`config.mk`:
```
export PLATFORM = asap7
export DESIGN_NAME = div_ctrl
export DESIGN_NICKNAME = d
export VERILOG_FILES = /design/src/rtl/div_ctrl_pkg.sv /design/src/rtl/div_ctrl.sv
export SDC_FILE = /design/constraint.sdc
export NUM_CORES = 1
export LEC_CHECK = 0
export ABC_AREA = 1
export BUFFER_PORTS_ARGS = -buffer_cell BUFx2_ASAP7_75t_R
export CAP_MARGIN = 10
export CORE_ASPECT_RATIO = 1.1
export CORE_MARGIN = 2.5
export CORE_UTILIZATION = 47
export CORNER = WC
export DETAILED_ROUTE_END_ITERATION = 8
export PLACE_DENSITY = 0.84
export SLEW_MARGIN = 5
export SYNTH_ARGS = -nofsm -noshare
export SYNTH_HDL_FRONTEND = slang
export SYNTH_SLANG_ARGS = --single-unit
```
`constraint.sdc`:
```
# times in ps, capacitances in fF
create_clock -name clk -period 360 [get_ports clk]
set_input_delay 36 -clock clk [delete_from_list [all_inputs] [get_ports clk]]
set_output_delay 36 -clock clk [all_outputs]
set_load 1 [all_outputs]
```
`src/rtl/div_ctrl_pkg.sv`:
```
// Shared definitions for the EX-stage divider controller.
// Holds ALU op codes, state encoding, drain length and the divider result layout.
package div_ctrl_pkg;

    localparam int unsigned DATA_W  = 32;
    localparam int unsigned ALUOP_W = 8;
    localparam int unsigned RES_W   = 2 * DATA_W;

    localparam logic [ALUOP_W-1:0] ALUOP_DIV  = 8'b00011010;
    localparam logic [ALUOP_W-1:0] ALUOP_DIVU = 8'b00011011;

    // Cycles spent in CANCEL so the divider can return to free from any state
    localparam int unsigned DRAIN_CYCLES = 3;
    localparam int unsigned DRAIN_W      = 2;

    typedef enum logic [1:0] {
        ST_IDLE   = 2'd0,
        ST_BUSY   = 2'd1,
        ST_DONE   = 2'd2,
        ST_CANCEL = 2'd3
    } div_state_e;

    // Divider result bus: {remainder, quotient}
    typedef struct packed {
        logic [DATA_W-1:0] rem;
        logic [DATA_W-1:0] quot;
    } div_result_t;

    function automatic logic is_div_op(input logic [ALUOP_W-1:0] op);
        return (op == ALUOP_DIV) || (op == ALUOP_DIVU);
    endfunction

endpackage

```
`src/rtl/div_ctrl.sv`:
```
// EX-stage divider controller: issues DIV/DIVU to the multi-cycle divider,
// stalls EX while it runs, and presents the {rem, quot} result as a HI/LO write.
// Ports:
//   clk, rst            clock, asynchronous active-low reset
//   aluop_i, reg1_i/2_i EX op and operands (dividend, divisor)
//   flush_i             kills the EX instruction
//   ex_stall_i          EX held by another stall source
//   div_result_i/ready  divider result and success strobe
//   div_start_o, div_signed_o, div_opdata1_o/2_o, div_cancel_o  divider handshake
//   stallreq_o          combinational pipeline stall request
//   hilo_we_o, hi_o, lo_o  HI/LO write (we is combinational, data registered)
//   dbz_o               divisor was zero
module div_ctrl
    import div_ctrl_pkg::*;
(
    input  logic               clk,
    input  logic               rst,
    input  logic [ALUOP_W-1:0] aluop_i,
    input  logic [DATA_W-1:0]  reg1_i,
    input  logic [DATA_W-1:0]  reg2_i,
    input  logic               flush_i,
    input  logic               ex_stall_i,
    input  logic [RES_W-1:0]   div_result_i,
    input  logic               div_ready_i,
    output logic               div_start_o,
    output logic               div_signed_o,
    output logic [DATA_W-1:0]  div_opdata1_o,
    output logic [DATA_W-1:0]  div_opdata2_o,
    output logic               div_cancel_o,
    output logic               stallreq_o,
    output logic               hilo_we_o,
    output logic [DATA_W-1:0]  hi_o,
    output logic [DATA_W-1:0]  lo_o,
    output logic               dbz_o
);

    div_state_e         state_q, state_d;
    logic               start_q, start_d;
    logic               cancel_q, cancel_d;
    logic               signed_q, signed_d;
    logic               dbz_q, dbz_d;
    logic [DATA_W-1:0]  op1_q, op1_d;
    logic [DATA_W-1:0]  op2_q, op2_d;
    logic [DATA_W-1:0]  hi_q, hi_d;
    logic [DATA_W-1:0]  lo_q, lo_d;
    logic [DRAIN_W-1:0] drain_q, drain_d;

    logic               div_op_c;
    div_result_t        res_c;

    assign div_op_c = is_div_op(aluop_i);
    assign res_c    = div_result_t'(div_result_i);

    // Next-state, registered-output next values and combinational outputs
    always_comb begin
        state_d    = state_q;
        start_d    = start_q;
        cancel_d   = 1'b0;
        signed_d   = signed_q;
        dbz_d      = dbz_q;
        op1_d      = op1_q;
        op2_d      = op2_q;
        hi_d       = hi_q;
        lo_d       = lo_q;
        drain_d    = drain_q;
        stallreq_o = 1'b0;
        hilo_we_o  = 1'b0;

        case (state_q)
            ST_IDLE: begin
                if (div_op_c && !flush_i) begin
                    stallreq_o = 1'b1;
                    // A stale ready from the previous result blocks a new start
                    if (!div_ready_i) begin
                        op1_d    = reg1_i;
                        op2_d    = reg2_i;
                        signed_d = (aluop_i == ALUOP_DIV);
                        dbz_d    = (reg2_i == '0);
                        start_d  = 1'b1;
                        state_d  = ST_BUSY;
                    end
                end
            end
            ST_BUSY: begin
                stallreq_o = 1'b1;
                if (flush_i) begin
                    start_d  = 1'b0;
                    cancel_d = 1'b1;
                    drain_d  = DRAIN_W'(DRAIN_CYCLES - 1);
                    state_d  = ST_CANCEL;
                end else if (div_ready_i) begin
                    hi_d    = res_c.rem;
                    lo_d    = res_c.quot;
                    start_d = 1'b0;
                    state_d = ST_DONE;
                end
            end
            ST_DONE: begin
                hilo_we_o = !flush_i;
                if (flush_i || !ex_stall_i) begin
                    state_d = ST_IDLE;
                end
            end
            ST_CANCEL: begin
                // A follow-on divide waits here and issues from IDLE
                stallreq_o = div_op_c && !flush_i;
                if (drain_q == '0) begin
                    state_d = ST_IDLE;
                end else begin
                    drain_d = drain_q - DRAIN_W'(1);
                end
            end
            default: begin
                state_d = ST_IDLE;
            end
        endcase
    end

    // State and registered outputs
    always_ff @(posedge clk or negedge rst) begin
        if (!rst) begin
            state_q  <= ST_IDLE;
            start_q  <= 1'b0;
            cancel_q <= 1'b0;
            signed_q <= 1'b0;
            dbz_q    <= 1'b0;
            op1_q    <= '0;
            op2_q    <= '0;
            hi_q     <= '0;
            lo_q     <= '0;
            drain_q  <= '0;
        end else begin
            state_q  <= state_d;
            start_q  <= start_d;
            cancel_q <= cancel_d;
            signed_q <= signed_d;
            dbz_q    <= dbz_d;
            op1_q    <= op1_d;
            op2_q    <= op2_d;
            hi_q     <= hi_d;
            lo_q     <= lo_d;
            drain_q  <= drain_d;
        end
    end

    assign div_start_o   = start_q;
    assign div_cancel_o  = cancel_q;
    assign div_signed_o  = signed_q;
    assign div_opdata1_o = op1_q;
    assign div_opdata2_o = op2_q;
    assign hi_o          = hi_q;
    assign lo_o          = lo_q;
    assign dbz_o         = dbz_q;

endmodule
```
Yosys cells after proc, flatten, opt, wreduce, memory -nomap -nowiden
Cells that the tools add are included.
- input port bits: 141
- output and inout bits: 134
- register bits: 136
- $add $sub $neg: 1
- reductions and logical operators: 15
- bitwise operators: 2
- mux-type cells: 20
- equal/unequal tests: 12
- operator list (operator ; number):
    $logic_not 32->1 ; 1
    $eq 8x5->1 const B ; 2
    $mux 2 ; 8
    $ne 2x2->1 const B ; 6
    $reduce_and 3->1 ; 3
    $mux 1 ; 8
    $pmux 2 s4 ; 1
    $reduce_and 5->1 ; 1
    $eq 2x2->1 const B ; 2
    $logic_not 2->1 ; 2
    $pmux 2 s2 ; 1
    $reduce_and 4->1 ; 1
    $reduce_bool 2->1 ; 2
    $ne 3x3->1 const B ; 1
    $pmux 1 s3 ; 1
    $eq 2x1->1 const B ; 1
    $logic_not 1->1 ; 2
    $logic_or 1x1->1 ; 2
    $not 1->1 ; 2
    $pmux 1 s2 ; 1
    $sub 2x1->2 const B ; 1
    $logic_and 1x1->1 ; 1

Logic depth before layout (Yosys ltp)
- depth after elaboration: 5
- depth in mapped cells: 9

Least setup slack after synthesis
OpenSTA, ideal clock, no wires.
- kind: register to register
- start point: register state_q[1]
- end point: register hi_q[22] (netlist: hi_o[22])
- arrival: 346.7 ps
- setup slack: -20.6 ps
- data required time: 326.1 ps
- cell stages (with the launch flop): 8
- path buffers: 1
- cell sequence: DFFASRHQNx1 INVx3 NOR2x2 NAND2x2 INVx3 NAND2x2 BUFx6f AO21x2
- word-level cells in the longest chain between the ends: 2
- ends and longest elaborated chain (what ; RTL line ; source):
    from (decl) ; div_ctrl.sv:37 ; div_state_e state_q, state_d;
    from (signal assigned) ; div_ctrl.sv:133 ; state_q <= state_d;
    $eq 2x1->1 ; div_ctrl.sv:69 ; case (state_q)
    $reduce_and 3->1 (no line) ; -- ;
    to (signal assigned) ; div_ctrl.sv:140 ; hi_q <= hi_d;
    to (decl) ; div_ctrl.sv:44 ; logic [DATA_W-1:0] hi_q, hi_d;
Every way passes these cells.
A chain may end at the register's enable or synchronous reset.

Worst setup path in the final report
- start point: register state_q[1]
- end point: register op1_q[10] (netlist: div_opdata1_o[10])
- word-level cells in the longest chain between the ends: 2
- ends and longest elaborated chain (what ; RTL line ; source):
    $logic_not 2->1 ; div_ctrl.sv:69 ;
    $reduce_and 3->1 (no line) ; -- ;
    to (signal assigned) ; div_ctrl.sv:138 ; op1_q <= op1_d;
    to (decl) ; div_ctrl.sv:42 ; logic [DATA_W-1:0] op1_q, op1_d;
Every way passes these cells.

==> reports/qor.yml <==
mostFrequentLayoutCell: "BUFx2"
die-area_um2: 379.1
p_leak_nw: 1950
syn_avg_cell_area_um2: 0.1364
cts_buffer_depth: 2
die_w_um: 18.79
wirelength_um: 3798
cp-start-kind: "register"
slew_headroom: 0.5899
drv_slew: 0
fmax_mhz: 2428
num_antenna_cells: 0
num_vias: 10100
worstSkewPairLatency_ps: 123
p_per_area_mw_per_mm2: 7762
tightestPinTransition_ps: 131.2
clkTransAtPathRegs_ps: 23
cp.arrival_ps: 499
share_seq_of_total_power: 0.347
grt_max_degree: 46
die_h_um: 20.17
antenna_left: 0
core_um2: 203.7
rsz0062_at_grt: "yes"
use_m3: 0.2304
critPathRequiredTime_ps: 448
fin_ws_ps: -51.79
grt_pass1_vias: 9200
portBuffers: 274
utilization: 0.7909
maxCapViolCount: 0
numCtsBuffers: 17
tritoncts: "done"
m4_usage: 0.05670
initial_core_util: 0.4830
fin_crit_sh: 1.144
gp_congestion: 0.5611
drive_gt1_frac: 0.4803
crit_fanout: 24
swShare: 0.3341
critical_path_class: "reg2reg"
drc: 0
vdd_drop_max_uv: 3739
end_kind: "register"
synth_warnings: 1
cts_root_buf: "BUFx4"
internal_power_uw: 830.6
drt-pass1-iter-count: 4
final_area_um2: 161.1
fp-row-count: 55
drtIter0Drc: 217
fin_nets: 1648
preCtsSetupSlack_ps: -15.92
hold_viol_final: 0
placed_cell_area_um2: 126.4
setup_viol: 134
setup_tns_ps: -5355
clkSinkCount: 136
grt_pass1_wl_um: 5187
skew_ps: 7.865
post-route-min-period_ps: 411.8
grt_remaining_overflow: 0
ys_types: 24
min_path_type: "in2reg"
grtUsagem2: 0.1922
holdWs_ps: 10.61
dp_hpwl_um: 2187
ys_seq_area_frac: 0.5241
p_switching_uw: 417.8
viasPerCell: 6.198
syn_inst: 721
final_cell_mix: "BUFx2, INVx1, DFFASRHQNx1, TIEHIx1, NAND2x1"
p_clk_frac: 0.287
outcome: "complete, but fails checks"
wl_per_cell_um: 2.330
area_growth_pct: 63.76
grt.total_usage: 0.1096
htreeDepth: 4
violations: "setup timing"
netlist_area_um2: 98.37
ys_seq_elements: 136
ios: 275
grt-busiest-layer: "M3"
comb_power_share: 0.366
[flip-flops by register name, summed over array words and instances, names as in the netlist]
register       flops
dbz_o              1
hi_o              32
div_cancel_o       1
lo_o              32
div_opdata2_o     32
div_opdata1_o     32
div_signed_o       1
div_start_o        1
state_q            2
drain_q            2
[cells in the mapped netlist]
cell	n	area, um2
BUFx2	9	0.6561
OAI21x1	71	8.281
BUFx12f	8	2.100
INVx3	2	0.1458
OR2x2	1	0.08748
AND2x2	3	0.2624
AOI21x1	3	0.3499
DFFASRHQNx1	136	51.55
AO22x1	1	0.1312
AO21x2	9	0.9185
NOR2x1	31	2.712
NOR2x2	2	0.2916
OA21x2	1	0.1021
NAND2x1	87	7.611
NAND3x1	1	0.1604
INVx1	208	9.098
NAND2x2	4	0.5832
BUFx3	5	0.4374
AND3x1	64	5.599
BUFx6f	13	1.895
AO21x1	59	5.161
OR3x1	1	0.08748
AND4x1	1	0.1021
TIEHIx1	1	0.04374
[per-stage QoR]
| stage | instances | power (mW) |
|---|---|---|
| after floorplan | 856 | 0.6488 |
| after global placement | 1242 | 0.8112 |
| after detailed placement | 1242 | 0.8167 |
| after CTS | 1549 | 1.213 |
| after global routing | 1630 | 1.287 |
| final | 1630 | 1.250 |
[worst paths after layout]
kind                       cells after the start  slack [ps]                end        start
max in group asynchronous                      5         273            hi_o[4]          rst
hold / removal                                 4          11       div_cancel_o      flush_i
hold reg to reg                                1          85        div_start_o  div_start_o
setup reg to reg                               8         -52  div_opdata1_o[10]   state_q[1]
setup / recovery                               8         -52  div_opdata1_o[10]   state_q[1]
min in group asynchronous                      5          23            lo_o[2]          rst
[power by group through the flow]
stage | Clock (mW) | Combinational (mW) | Sequential (mW)
after global routing | 0.372 | 0.478 | 0.437
after global placement | 0 | 0.378 | 0.434
after CTS | 0.356 | 0.428 | 0.430
after floorplan | 0 | 0.217 | 0.432
after detailed placement | 0 | 0.381 | 0.436
final | 0.358 | 0.458 | 0.434
[cell type report]
cell class,count,area [um2]
fill,683,42.59
multi-input combinational,339,33.02
tap,110,3.208
inverter,210,9.258
clock inverter,10,1.210
tie,136,5.949
timing repair buffer,667,52.63
clock buffer,22,4.257
sequential,136,51.55
[cell families after synthesis]
logic type / after synthesis / synth area share
DFF: 136 / 0.5241
buffers and inverters: 245 / 0.1457
AOI/OAI and AO/OA: 144 / 0.1519
other: 1 / 0.0004446
and+or+nand+nor: 195 / 0.1779
[critical path, cell delays in order (launching register included)]
cell,delay [ps]
DFFASRHQNx1,104
BUFx2,44
NAND2x1,26
NOR2x1,28
NAND2x2,46
BUFx6f,40
BUFx12f,31
NAND2x1,25
OAI21x1,17
[timing repair]
item                       CTS  global route
hold buffers               260            70
hold endpoints to repair   175            36
setup endpoints to repair  131           134
pin swaps                   12             3
setup buffers               11             7
cloned                       4             4
[metal layers]
layer	share of wire	vias to the layer above	routed length [um]
M1	-	3577	-
M2	0.25	5196	957
M3	0.51	1109	1940
M4	0.16	217	605
M5	0.077	2	292
M6	0	2	0
M7	0.00026	-	1
Note: power is estimated with default switching activity, not from simulation.
